File: src/rtl/mat_addsub_seq.sv
// Sequential N x N matrix add/subtract, LANES elements per cycle, with
// optional saturation and a sticky overflow flag.
module mat_addsub_seq #(
    parameter int W     = 26,
    parameter int N     = 4,
    parameter int LANES = 4
) (
    input  logic             clk_sub,
    input  logic             rstn_sub,
    input  logic             start_sub,
    input  logic             clr_sub,
    input  logic             mode_sub,
    input  logic             sat_en,
    input  logic [N*N*W-1:0] a_flat,
    input  logic [N*N*W-1:0] b_flat,
    output logic [N*N*W-1:0] w_flat,
    output logic             busy,
    output logic             done,
    output logic             ovf
);

    localparam int K  = N * N / LANES;
    localparam int CW = (K > 1) ? $clog2(K) : 1;

    typedef enum logic {IDLE, RUN} state_t;

    state_t           state_q;
    state_t           state_d;
    logic [CW-1:0]    cnt;
    logic [N*N*W-1:0] a_q;
    logic [N*N*W-1:0] b_q;
    logic             mode_q;
    logic             sat_q;
    logic             load;
    logic             step;
    logic             last;

    logic [W-1:0]     a_g [K][LANES];
    logic [W-1:0]     b_g [K][LANES];
    logic [W-1:0]     w_q [K][LANES];
    logic [W:0]       sum [LANES];
    logic [W-1:0]     res [LANES];
    logic [LANES-1:0] lane_ovf;

    // Group-indexed views of the captured operands and of the result store.
    for (genvar k = 0; k < K; k++) begin : g_grp
        for (genvar l = 0; l < LANES; l++) begin : g_lane
            assign a_g[k][l] = a_q[(k*LANES+l)*W +: W];
            assign b_g[k][l] = b_q[(k*LANES+l)*W +: W];
            assign w_flat[(k*LANES+l)*W +: W] = w_q[k][l];
        end
    end

    always_ff @(posedge clk_sub or negedge rstn_sub) begin
        if (!rstn_sub) begin
            state_q <= IDLE;
        end else begin
            state_q <= state_d;
        end
    end

    always_comb begin
        state_d = state_q;
        case (state_q)
            IDLE:    if (load) state_d = RUN;
            RUN:     if (clr_sub || last) state_d = IDLE;
            default: state_d = IDLE;
        endcase
    end

    // clr_sub outranks both a new start and a pending RUN step.
    always_comb begin
        busy = (state_q == RUN);
        load = (state_q == IDLE) && start_sub && !clr_sub;
        step = (state_q == RUN) && !clr_sub;
        last = step && (cnt == CW'(K - 1));
    end

    // One guard bit catches overflow: it shows up as sum[W] != sum[W-1].
    always_comb begin
        for (int l = 0; l < LANES; l++) begin
            if (mode_q) begin
                sum[l] = {a_g[cnt][l][W-1], a_g[cnt][l]} + {b_g[cnt][l][W-1], b_g[cnt][l]};
            end else begin
                sum[l] = {a_g[cnt][l][W-1], a_g[cnt][l]} - {b_g[cnt][l][W-1], b_g[cnt][l]};
            end
            lane_ovf[l] = sum[l][W] ^ sum[l][W-1];
            if (lane_ovf[l] && sat_q) begin
                res[l] = sum[l][W] ? {1'b1, {(W-1){1'b0}}} : {1'b0, {(W-1){1'b1}}};
            end else begin
                res[l] = sum[l][W-1:0];
            end
        end
    end

    always_ff @(posedge clk_sub or negedge rstn_sub) begin
        if (!rstn_sub) begin
            a_q    <= '0;
            b_q    <= '0;
            mode_q <= 1'b0;
            sat_q  <= 1'b0;
            cnt    <= '0;
            ovf    <= 1'b0;
            done   <= 1'b0;
            for (int k = 0; k < K; k++) begin
                for (int l = 0; l < LANES; l++) begin
                    w_q[k][l] <= '0;
                end
            end
        end else begin
            done <= last;
            if (load) begin
                a_q    <= a_flat;
                b_q    <= b_flat;
                mode_q <= mode_sub;
                sat_q  <= sat_en;
                cnt    <= '0;
                ovf    <= 1'b0;
            end else if (step) begin
                for (int l = 0; l < LANES; l++) begin
                    w_q[cnt][l] <= res[l];
                end
                ovf <= ovf | (|lane_ovf);
                cnt <= last ? '0 : cnt + 1'b1;
            end
        end
    end

endmodule

File: config.mk
export PLATFORM = ihp-sg13g2
export DESIGN_NAME = mat_addsub_seq
export DESIGN_NICKNAME = d
export VERILOG_FILES = /design/src/rtl/mat_addsub_seq.sv
export SDC_FILE = /design/constraint.sdc
export NUM_CORES = 2
export LEC_CHECK = 0
export ABC_AREA = 1
export BUFFER_PORTS_ARGS = -buffer_cell sg13g2_buf_2
export CORE_ASPECT_RATIO = 1.2
export CORE_MARGIN = 20
export CORE_UTILIZATION = 50
export DETAILED_ROUTE_END_ITERATION = 10
export GPL_TIMING_DRIVEN = 0
export MAX_ROUTING_LAYER = Metal4
export PLACE_DENSITY = 0.84
export REMOVE_ABC_BUFFERS = 1
export SYNTH_ARGS = -nofsm -noshare
export SYNTH_HDL_FRONTEND = slang
export SYNTH_SLANG_ARGS = --single-unit
File: constraint.sdc
create_clock -name clk_sub -period 3.8 [get_ports clk_sub]
set_clock_uncertainty 0.15 [all_clocks]
set_input_delay 0.38 -clock clk_sub [delete_from_list [all_inputs] [get_ports clk_sub]]
set_output_delay 0.38 -clock clk_sub [all_outputs]
set_load 0.01 [all_outputs]
File: ihp-sg13g2_excerpts/config.mk
# Some lines of ihp-sg13g2/config.mk
# A value set with ?= is a default, which the design's own settings replace.
export DONT_USE_CELLS += \
sg13g2_lgcp_1 \
sg13g2_sighold \
sg13g2_slgcp_1 \
sg13g2_dfrbp_2
export MIN_ROUTING_LAYER    ?= Metal2
export MAX_ROUTING_LAYER    ?= Metal5
File: ihp-sg13g2_excerpts/tech.lef
# Some lines of ihp-sg13g2/lef/sg13g2_tech.lef
LAYER Metal1
  TYPE ROUTING ;
  DIRECTION HORIZONTAL ;
  PITCH 0.42 ;
  WIDTH 0.16 ;
END Metal1
LAYER Metal2
  TYPE ROUTING ;
  DIRECTION VERTICAL ;
  PITCH 0.48 ;
  WIDTH 0.20 ;
END Metal2
LAYER Metal3
  TYPE ROUTING ;
  DIRECTION HORIZONTAL ;
  PITCH 0.42 ;
  WIDTH 0.20 ;
END Metal3
LAYER Metal4
  TYPE ROUTING ;
  DIRECTION VERTICAL ;
  PITCH 0.48 ;
  WIDTH 0.20 ;
END Metal4
LAYER Metal5
  TYPE ROUTING ;
  DIRECTION HORIZONTAL ;
  PITCH 0.42 ;
  WIDTH 0.20 ;
END Metal5
# Some lines of ihp-sg13g2/lef/sg13g2_stdcell.lef
SITE CoreSite
  CLASS CORE ;
  SIZE 0.48 BY 3.78 ;
END CoreSite
File: ihp-sg13g2_excerpts/setRC.tcl
# Some lines of ihp-sg13g2/setRC.tcl
# Resistance in kohm and capacitance in pF, per um of wire. Final timing uses extracted values instead.
set_layer_rc -layer Metal2 -resistance 2.53519E-03 -capacitance 1.69121E-04
set_layer_rc -layer Metal3 -resistance 1.54329E-03 -capacitance 1.82832E-04
set_layer_rc -layer Metal4 -resistance 6.31424E-04 -capacitance 1.66454E-04
set_layer_rc -layer Metal5 -resistance 6.84051E-04 -capacitance 8.57431E-05
set_wire_rc -signal -resistance 2.07259E-03 -capacitance 1.73072E-04
set_wire_rc -clock -resistance 2.48603E-03 -capacitance 1.44812E-04
File: ihp-sg13g2_excerpts/cells.lib
/* Excerpt of the cell library that the flow read, with its values unchanged. Cells: for some kinds
   of gate, the type with the most instances after synthesis. Some cells of the worst setup path
   after layout are included. Some of that path's arcs have their delay table, in full. Other cells,
   attributes and tables are omitted. */
/* ihp-sg13g2/lib/sg13g2_stdcell_typ_1p20V_25C.lib */
library (sg13g2_stdcell_typ_1p20V_25C) {
  delay_model : table_lookup;
  capacitive_load_unit (1,pf);
  leakage_power_unit : "1pW";
  time_unit : "1ns";
  voltage_unit : "1V";
  input_threshold_pct_fall : 50;
  input_threshold_pct_rise : 50;
  nom_temperature : 25;
  nom_voltage : 1.2;
  output_threshold_pct_fall : 50;
  output_threshold_pct_rise : 50;
  slew_lower_threshold_pct_fall : 20;
  slew_lower_threshold_pct_rise : 20;
  slew_upper_threshold_pct_fall : 80;
  slew_upper_threshold_pct_rise : 80;
  operating_conditions (sg13g2_stdcell_typ_1p20V_25C) {
    process : 1;
    temperature : 25;
    voltage : 1.2;
  }
  lu_table_template (TIMING_DELAY_7x7ds1) {
    variable_1 : input_net_transition;
    variable_2 : total_output_net_capacitance;
  }
  cell (sg13g2_buf_16) {
    area : 45.36;
    pin (X) {
      direction : "output";
      function : "A";
      max_capacitance : 4.8;
      timing () {
        related_pin : "A";
        timing_sense : positive_unate;
        timing_type : combinational;
        cell_fall (TIMING_DELAY_7x7ds1) {
          index_1 ("0.0186, 0.0966, 0.174, 0.3294, 0.6408, 1.263, 2.5074");
          index_2 ("0.001, 0.3744, 0.624, 1.0368, 1.728, 2.88, 4.8");
          values ( \
            "0.0631229, 0.12956, 0.165312, 0.223308, 0.320019, 0.480939, 0.749005", \
            "0.100157, 0.167888, 0.203552, 0.261638, 0.358405, 0.519348, 0.78702", \
            "0.124746, 0.194519, 0.230303, 0.288416, 0.385101, 0.546034, 0.813954", \
            "0.160312, 0.234926, 0.270804, 0.328902, 0.425571, 0.586231, 0.854067", \
            "0.208986, 0.292811, 0.329244, 0.386726, 0.482565, 0.643289, 0.910704", \
            "0.26891, 0.367907, 0.406347, 0.464199, 0.560185, 0.719694, 0.985989", \
            "0.346639, 0.465055, 0.50836, 0.569306, 0.66554, 0.826143, 1.0922" \
          );
        }
      }
    }
    pin (A) {
      direction : "input";
      capacitance : 0.0170499;
    }
  }
  cell (sg13g2_dfrbpq_1) {
    area : 48.9888;
    cell_leakage_power : 510.516;
    pin (Q) {
      direction : "output";
      function : "IQ";
      max_capacitance : 0.3;
    }
    pin (CLK) {
      direction : "input";
      capacitance : 0.00276968;
    }
    pin (D) {
      direction : "input";
      capacitance : 0.00141962;
    }
    pin (RESET_B) {
      direction : "input";
      capacitance : 0.00508666;
    }
    ff (IQ,IQN) {
      clear : "RESET_B'";
      clocked_on : "CLK";
      next_state : "D";
    }
  }
  cell (sg13g2_inv_1) {
    area : 5.4432;
    pin (Y) {
      direction : "output";
      function : "!(A)";
      max_capacitance : 0.3;
      timing () {
        related_pin : "A";
        timing_sense : negative_unate;
        timing_type : combinational;
        cell_fall (TIMING_DELAY_7x7ds1) {
          index_1 ("0.0186, 0.0966, 0.174, 0.3294, 0.6408, 1.263, 2.5074");
          index_2 ("0.001, 0.0234, 0.039, 0.0648, 0.108, 0.18, 0.3");
          values ( \
            "0.0198838, 0.0721482, 0.106608, 0.163526, 0.258838, 0.417664, 0.68239", \
            "0.0396842, 0.11785, 0.155482, 0.21366, 0.309006, 0.467732, 0.732414", \
            "0.0504068, 0.151895, 0.196172, 0.259858, 0.357974, 0.517016, 0.781368", \
            "0.0639681, 0.20284, 0.259958, 0.33725, 0.447722, 0.613551, 0.87889", \
            "0.0825663, 0.278092, 0.355484, 0.457674, 0.59548, 0.788178, 1.07181", \
            "0.10692, 0.382434, 0.493138, 0.633677, 0.820791, 1.06594, 1.40599", \
            "0.138582, 0.518518, 0.678865, 0.883179, 1.1421, 1.4823, 1.92415" \
          );
        }
      }
    }
    pin (A) {
      direction : "input";
      capacitance : 0.00286745;
    }
  }
  cell (sg13g2_mux2_1) {
    area : 18.144;
    cell_leakage_power : 246.339;
    pin (X) {
      direction : "output";
      function : "(!S*A0)+(S*A1)";
      max_capacitance : 0.3;
    }
    pin (A0) {
      direction : "input";
      capacitance : 0.00278055;
    }
    pin (A1) {
      direction : "input";
      capacitance : 0.00288461;
    }
    pin (S) {
      direction : "input";
      capacitance : 0.00505031;
    }
  }
  cell (sg13g2_nand2_1) {
    area : 7.2576;
    cell_leakage_power : 81.2456;
    pin (Y) {
      direction : "output";
      function : "!(A*B)";
      max_capacitance : 0.3;
    }
    pin (A) {
      direction : "input";
      capacitance : 0.00288593;
    }
    pin (B) {
      direction : "input";
      capacitance : 0.00297812;
    }
  }
  cell (sg13g2_nand2_2) {
    area : 10.8864;
    pin (Y) {
      direction : "output";
      function : "!(A*B)";
      max_capacitance : 0.6;
      timing () {
        related_pin : "A";
        timing_sense : negative_unate;
        timing_type : combinational;
        cell_fall (TIMING_DELAY_7x7ds1) {
          index_1 ("0.0186, 0.0966, 0.174, 0.3294, 0.6408, 1.263, 2.5074");
          index_2 ("0.001, 0.0468, 0.078, 0.1296, 0.216, 0.36, 0.6");
          values ( \
            "0.027759, 0.128487, 0.194985, 0.3049, 0.488909, 0.795165, 1.30555", \
            "0.0486642, 0.169885, 0.237191, 0.347275, 0.531201, 0.837848, 1.34838", \
            "0.0604594, 0.205843, 0.277278, 0.388975, 0.572965, 0.879277, 1.39052", \
            "0.0763355, 0.262417, 0.345925, 0.467489, 0.655471, 0.962134, 1.4726", \
            "0.099341, 0.346731, 0.452737, 0.598365, 0.809961, 1.12933, 1.64114", \
            "0.131764, 0.467953, 0.607116, 0.796369, 1.05556, 1.42464, 1.97195", \
            "0.178595, 0.631576, 0.82412, 1.07624, 1.41814, 1.88283, 2.53313" \
          );
        }
      }
    }
    pin (A) {
      direction : "input";
      capacitance : 0.00559162;
    }
    pin (B) {
      direction : "input";
      capacitance : 0.00571313;
    }
  }
}
* Word level (Yosys, flattened, before mapping)
Cells that the tools add are included.
** Word-level totals
- Register bits :: 1255
- Bits of input ports :: 838
** Operators by class
- Equal/unequal tests :: 1
- Muxes and demuxes :: 38
- Bitwise operators :: 8
- $lt $le $gt $ge :: 2
- Reduce and logical (&&, ||, !) cells :: 14
- Add/sub/neg operators :: 9
** Operators by type and width (number)
- $bwmux W416 :: 4
- $demux W104 S2 :: 4
- $mux W104 :: 5
- $bmux W104 S2 :: 2
- $mux W26 :: 9
- $add A26 B26 Y27 :: 4
- $mux W27 :: 4
- $sub A26 B26 Y27 :: 4
- $mux W78 :: 1
- $mux W52 :: 1
- $logic_and A1 B1 Y1 :: 9
- $mux W2 :: 3
- $mux W1 :: 4
- $reduce_or A4 Y1 :: 1
- $xor A1 B1 Y1 :: 4
- $ge A3 B3 Y1 const B :: 1
- $lt A3 B1 Y1 const B :: 1
- $not A2 Y3 :: 1
- $add A2 B1 Y2 const B :: 1
- $eq A2 B2 Y1 const B :: 1
- $not A1 Y1 :: 2
- $pmux W1 S2 :: 1
- $reduce_and A2 Y1 :: 1
- $reduce_bool A2 Y1 :: 1
- 3 further kinds :: 3

* Logic depth before layout (Yosys ltp)
- Depth in word-level cells :: 13
- Depth in mapped cells :: 50

* Worst setup path before layout
OpenSTA, ideal clock, no wires.
- Kind :: register -> register
- Start point :: reg cnt[0]
- End point :: reg w_q (netlist bit w_flat[328])
- Cell stages (with the launch flop) :: 45
- Setup time :: 118 ps
- Arrival :: 3592 ps
- Clock period less this slack :: 3860 ps
- Buffers on the path :: 13
- Slack :: -60 ps
- Cell sequence :: dfrbpq_1 > buf_16 > buf_16 > nor2_2 > buf_16 > buf_16 > buf_8 > buf_8 > buf_16 > buf_16 > buf_8 > buf_8 > a221oi_1 > nand2_2 > nor2b_2 > nand3_1 > nand2b_2 > nand3b_1 > (+9 left out) > buf_4 > nand2_1 > inv_1 > nand3_1 > nand2b_2 > nand3_1 > nand2_2 > nand2_2 > nand3_1 > nand2_2 > nand2_2 > nand3_1 > buf_8 > buf_16 > nand2_2 > nand2_2 > nand2_2 > nand2_2
** Between the ends
- Word-level cells in the longest chain between the ends :: 13
** Ends and longest elaborated chain
- from (decl) :: line 29 : logic [CW-1:0] cnt;
- from (signal assigned) :: line 124 : cnt <= last ? '0 : cnt + 1'b1;
- $not A2 Y3 (not written as such) * :: line 83, 85, 121
- $bmux W104 S2 :: line 83, 85
- $mux W104 (not written as such) (2 in series) :: line 83, 85
- $sub A26 B26 Y27 / $add A26 B26 Y27 (equally long branches) :: line 85, 83
- $mux W27 :: line 82 : if (mode_q) begin
- $xor A1 B1 Y1 :: line 87 : lane_ovf[l] = sum[l][W] ^ sum[l][W-1];
- $logic_and A1 B1 Y1 :: line 88 : if (lane_ovf[l] && sat_q) begin
- $mux W26 :: line 88
- $bwmux W416 (3 in series) :: line 121 : w_q[cnt][l] <= res[l];
- $bwmux W416 * :: line 121
- to (signal, indexed assignment) :: line 121
- to (decl) :: line 40 : logic [W-1:0] w_q [K][LANES];
Mark *: on every way between the ends. The rest lies on a longest branch, timed or not. The select of a mux whose other input is x is not followed.
A chain may end at the register's enable or synchronous reset.

* Final worst setup path
- Start point :: reg cnt[1]
- End point :: reg w_q (netlist bit w_flat[345])
Same word-level chain as after synthesis.

* The excerpt's cells in the synthesized netlist
** Instances and area
- dfrbpq_1 :: number 1255, area 61480.9 um^2
- nand2_1 :: number 1038, area 7533.4 um^2
- mux2_1 :: number 816, area 14805.5 um^2
- nand2_2 :: number 577, area 6281.5 um^2
- inv_1 :: number 220, area 1197.5 um^2
- buf_16 :: number 16, area 725.8 um^2
- other types (32) :: number 1906, area 20382.1 um^2
- all cells :: number 5828, area 112406.7 um^2

* Worst setup path after layout, arc by arc
With extracted wires. A load is pins plus wire; the timer also models wire resistance, so a delay can differ from the table's value at that load.
** Start of the path
- Kind :: register -> register
- Clock arrival at the launching flip-flop :: 0.4363 ns
** Arc by arc
- dfrbpq_2 :: pins CLK->Q, edge in and out rise->rise, wire delay to the input 0.0000 ns, input transition 0.0283 ns, output load 0.0462 pF, cell delay 0.2421 ns
- buf_8 :: pins A->X, edge in and out rise->rise, wire delay to the input 0.0016 ns, input transition 0.1024 ns, output load 0.0165 pF, cell delay 0.1017 ns
- buf_8 :: pins A->X, edge in and out rise->rise, wire delay to the input 0.0001 ns, input transition 0.0255 ns, output load 0.0141 pF, cell delay 0.0644 ns
- nor2_2 :: pins B->Y, edge in and out rise->fall, wire delay to the input 0.0002 ns, input transition 0.0208 ns, output load 0.0170 pF, cell delay 0.0404 ns
- buf_4 :: pins A->X, edge in and out fall->fall, wire delay to the input 0.0001 ns, input transition 0.0425 ns, output load 0.0268 pF, cell delay 0.0916 ns
- buf_16 :: pins A->X, edge in and out fall->fall, wire delay to the input 0.0007 ns, input transition 0.0346 ns, output load 0.0728 pF, cell delay 0.0822 ns
- buf_16 :: pins A->X, edge in and out fall->fall, wire delay to the input 0.0014 ns, input transition 0.0291 ns, output load 0.0606 pF, cell delay 0.0782 ns
- buf_2 :: pins A->X, edge in and out fall->fall, wire delay to the input 0.0006 ns, input transition 0.0269 ns, output load 0.0721 pF, cell delay 0.1538 ns
- buf_4 :: pins A->X, edge in and out fall->fall, wire delay to the input 0.0006 ns, input transition 0.1187 ns, output load 0.0644 pF, cell delay 0.1508 ns
- a22oi_1 :: pins A1->Y, edge in and out fall->rise, wire delay to the input 0.0005 ns, input transition 0.0652 ns, output load 0.0057 pF, cell delay 0.0990 ns
- inv_1 :: pins A->Y, edge in and out rise->fall, wire delay to the input 0.0000 ns, input transition 0.0911 ns, output load 0.0094 pF, cell delay 0.0669 ns
- a221oi_1 :: pins C1->Y, edge in and out fall->rise, wire delay to the input 0.0001 ns, input transition 0.0475 ns, output load 0.0136 pF, cell delay 0.1662 ns
- (+28 left out)
- buf_1 :: pins A->X, edge in and out fall->fall, wire delay to the input 0.0005 ns, input transition 0.0383 ns, output load 0.0070 pF, cell delay 0.0759 ns
- nand3_1 :: pins A->Y, edge in and out fall->rise, wire delay to the input 0.0001 ns, input transition 0.0313 ns, output load 0.0100 pF, cell delay 0.0564 ns
- nand2_2 :: pins A->Y, edge in and out rise->fall, wire delay to the input 0.0001 ns, input transition 0.0882 ns, output load 0.0112 pF, cell delay 0.0727 ns
- nand2_2 :: pins A->Y, edge in and out fall->rise, wire delay to the input 0.0001 ns, input transition 0.0546 ns, output load 0.0094 pF, cell delay 0.0431 ns
- nand3_1 :: pins B->Y, edge in and out rise->fall, wire delay to the input 0.0001 ns, input transition 0.0434 ns, output load 0.0123 pF, cell delay 0.1313 ns
- buf_8 :: pins A->X, edge in and out fall->fall, wire delay to the input 0.0002 ns, input transition 0.1269 ns, output load 0.0773 pF, cell delay 0.1365 ns
- buf_16 :: pins A->X, edge in and out fall->fall, wire delay to the input 0.0024 ns, input transition 0.0466 ns, output load 0.0682 pF, cell delay 0.0876 ns
- nand2_2 :: pins A->Y, edge in and out fall->rise, wire delay to the input 0.0028 ns, input transition 0.0290 ns, output load 0.0083 pF, cell delay 0.0340 ns
- nand2_2 :: pins B->Y, edge in and out rise->fall, wire delay to the input 0.0001 ns, input transition 0.0434 ns, output load 0.0266 pF, cell delay 0.0987 ns
- buf_1 :: pins A->X, edge in and out fall->fall, wire delay to the input 0.0007 ns, input transition 0.0923 ns, output load 0.0077 pF, cell delay 0.1005 ns
- nand2_2 :: pins A->Y, edge in and out fall->rise, wire delay to the input 0.0001 ns, input transition 0.0346 ns, output load 0.0106 pF, cell delay 0.0392 ns
- nand2_2 :: pins A->Y, edge in and out rise->fall, wire delay to the input 0.0002 ns, input transition 0.0781 ns, output load 0.0132 pF, cell delay 0.0747 ns
** End of the path
- Arrival :: 5.6950 ns
- Data required time :: 3.9540 ns
- Slack :: -1.7410 ns

==> results.json <==
{
  "worstPathMaxFanout": 8,
  "cts-htree-levels": 5,
  "antenna_found_initial": 5,
  "grt_max_degree": 17,
  "violations": "max-fanout violations, negative setup slack",
  "clk_pin_slew_worst_paths_ns": 0.03,
  "crit_path_max_incr_delay_ns": 0.26,
  "dp_slack_ns": -3.081,
  "synthMostInstantiatedCell": "dfrbpq_1",
  "rsz0062_at_grt": "true",
  "taps": 0,
  "p_per_area_nw_per_um2": 406.4,
  "worst-slew-pin-transition_ns": 0.5079,
  "gp_congestion": 0.7947,
  "clock_latency_ns": 0.44,
  "dp.cells": 7424,
  "worst_ep_required_time_ns": 3.95,
  "cap_viol_max_count": 0,
  "ys_seq_elements": 1255,
  "postRouteAntennaNets": 0,
  "tns_ns": -644.25,
  "avgSynthCellArea_um2": 19.29,
  "maxSlewHeadroom": 0.7974,
  "critPathKind": "flip-flop to flip-flop",
  "final-setup-viol-count": 417,
  "grt_pass1_vias": 62420,
  "cp_common_cell": "nand2_2",
  "p_leak_uw": 5.948,
  "dr.pass1.iters": 5,
  "die-area_um2": 264500,
  "route.detailed.drc": 0,
  "fin_crit_ns": 5.541,
  "synth.top_cell.area_share": 0.5470,
  "io_pins": 1257,
  "vias": 69810,
  "seq_area_frac_synth": 0.5470,
  "avgViaCountPerCell": 7.668,
  "dp_hpwl_um": 271800,
  "design_area_um2": 156500,
  "hp-class": "flip-flop to flip-flop",
  "cts_buffers": 206,
  "overflow": 0,
  "area.growth.synth_to_final_pct": 39.19,
  "die_h_um": 559.4,
  "drv_fanout": 1,
  "finalWirelength_um": 475100,
  "drt_iter0_markers": 9676,
  "fmax_mhz": 180.5,
  "slowest_stage": "nand3b_1",
  "grt_pass1_wl_um": 612400,
  "peakVddDrop_v": 0.01209,
  "core_area_um2": 222300,
  "fin_ws_ns": -1.741,
  "start_util": 0.5056,
  "synth_cell_type_count": 38,
  "period_share": 1.458,
  "yosys_warnings": 1,
  "clock_path_buffers": 4,
  "clock-sinks": 1255,
  "rows": 136,
  "cts_root_buffer": "buf_16",
  "drive_gt1_frac": 0.3018,
  "final-instance-count-excl-fill": 9104,
  "end_kind": "flip-flop",
  "ys_top_cells_by_count": "dfrbpq_1 (1255), nand2_1 (1038), mux2_1 (816)",
  "slew_viol_final": 0,
  "yosys.area.top_type": "dfrbpq_1",
  "critPathArrivalTime_ns": 5.69,
  "synthesis.area_um2": 112400,
  "io_buffers": 1256,
  "status": "complete, but fails checks",
  "synth.top_cells.by_area": "dfrbpq_1 (55%), mux2_1 (13%), nand2_1 (6.7%)",
  "worstSetupStartpoint": "cnt[1]",
  "syn_inst": 5828,
  "wl_per_cell_um": 52.19,
  "fin_nets": 9934,
  "final_core_util": 0.7038,
  "crit-reg2reg-launch": "cnt[1]",
  "die_x_um": 472.9,
  "hold_viol_final": 0,
  "grt_use_total": 0.2893,
  "place_area_um2": 124400,
  "synth_ff_type": "dfrbpq_1",
  "min_from": "w_flat[238]",
  "cts_tree": "built",
  "start_kind": "flip-flop"
}
cell usage in the layout (no fill, tap or decap), types with 18 or more instances in the layout:
| cell type | n |
|---|---|
| nand2_1 | 814 |
| a221oi_1 | 75 |
| o21ai_1 | 78 |
| and3_1 | 39 |
| a22oi_1 | 262 |
| xnor2_1 | 130 |
| buf_16 | 255 |
| and2_1 | 81 |
| buf_8 | 58 |
| a21oi_1 | 59 |
| dfrbpq_1 | 1252 |
| nand2_2 | 801 |
| nand2b_2 | 22 |
| xor2_1 | 69 |
| mux2_1 | 816 |
| nor2_2 | 59 |
| buf_2 | 1320 |
| nor2b_1 | 109 |
| inv_2 | 18 |
| nand2b_1 | 180 |
| buf_1 | 1118 |
| nor2b_2 | 135 |
| nand3_1 | 112 |
| buf_4 | 50 |
| inv_1 | 212 |
| dlygate4sd3_1 | 834 |
| nor2_1 | 91 |
logic make-up after synthesis:
logic type / count (synthesis) / synth area share
simple gates: 2469 / 0.1965
compound gates: 491 / 0.04751
mux: 816 / 0.1317
xor+xnor: 199 / 0.02570
buf+inv: 598 / 0.05165
flops: 1255 / 0.5470
worst paths after layout:
| check | endpoint | slack (ns) | depth (start not counted) |
|---|---|---|---|
| hold / removal | w_flat[238] | 0.15 | 2 |
| max in group asynchronous | b_q[400] | 1.50 | 7 |
| setup / recovery | w_flat[345] | -1.74 | 51 |
| min in group asynchronous | b_q[23] | 0.52 | 3 |
| hold reg to reg | w_flat[238] | 0.15 | 2 |
| setup reg to reg | w_flat[345] | -1.74 | 51 |
sequential cells by signal (all words and copies together), names as in the netlist:
| name | flops |
|---|---|
| a_q | 416 |
| b_q | 416 |
| w_flat | 416 |
| cnt | 2 |
| busy | 1 |
| done | 1 |
| mode_q | 1 |
| ovf | 1 |
| sat_q | 1 |
area by class of cell:
type / count / area (um2)
inverters: 232 / 1335
fillers: 7986 / 65860
repair buffers: 3426 / 37890
multi-input cells: 3975 / 46240
clock inverters: 1 / 5.443
clock buffers: 209 / 9480
flip-flops and latches: 1255 / 61490
diodes: 6 / 32.66
worst max-delay path, delay by kind of cell (launching register included):
family	cells	cell delay, ns
AO/OA/AOI/OAI	2	0.27
XOR/XNOR	1	0.13
buffers and inverters	17	1.69
flip-flops	1	0.24
AND/OR/NAND/NOR	31	2.89
power by group:
group	switching, uW	internal [uW]	total [uW]
Sequential	2010	22900	24900
Combinational	15500	10400	25900
Clock	4760	8020	12800
Total	22200	41400	63600
metrics by stage:
stage          power (uW)  hold slack (ns)
2_1_floorplan       38040           0.1265
3_3_place_gp        46360           0.1321
3_5_place_dp        42080           0.1322
4_1_cts             57130          0.01663
5_1_grt             64810          0.05622
6_report            63590           0.1517
what timing repair did:
action                     CTS  global route
hold endpoints to repair   834             0
hold buffers               834             0
setup buffers              417           293
gates resized for setup    401           332
pin swaps                  100           160
setup endpoints to repair  417           417
cloned                       0             0
layer usage:
metal | track usage | wire length (um) | share of wire
Metal2 | 0.5027 | 198900 | 0.42
Metal3 | 0.3051 | 191200 | 0.40
Metal4 | 0.05614 | 85090 | 0.18
Metal5 | - | 0 | 0
(Power assumes the default switching activity.)
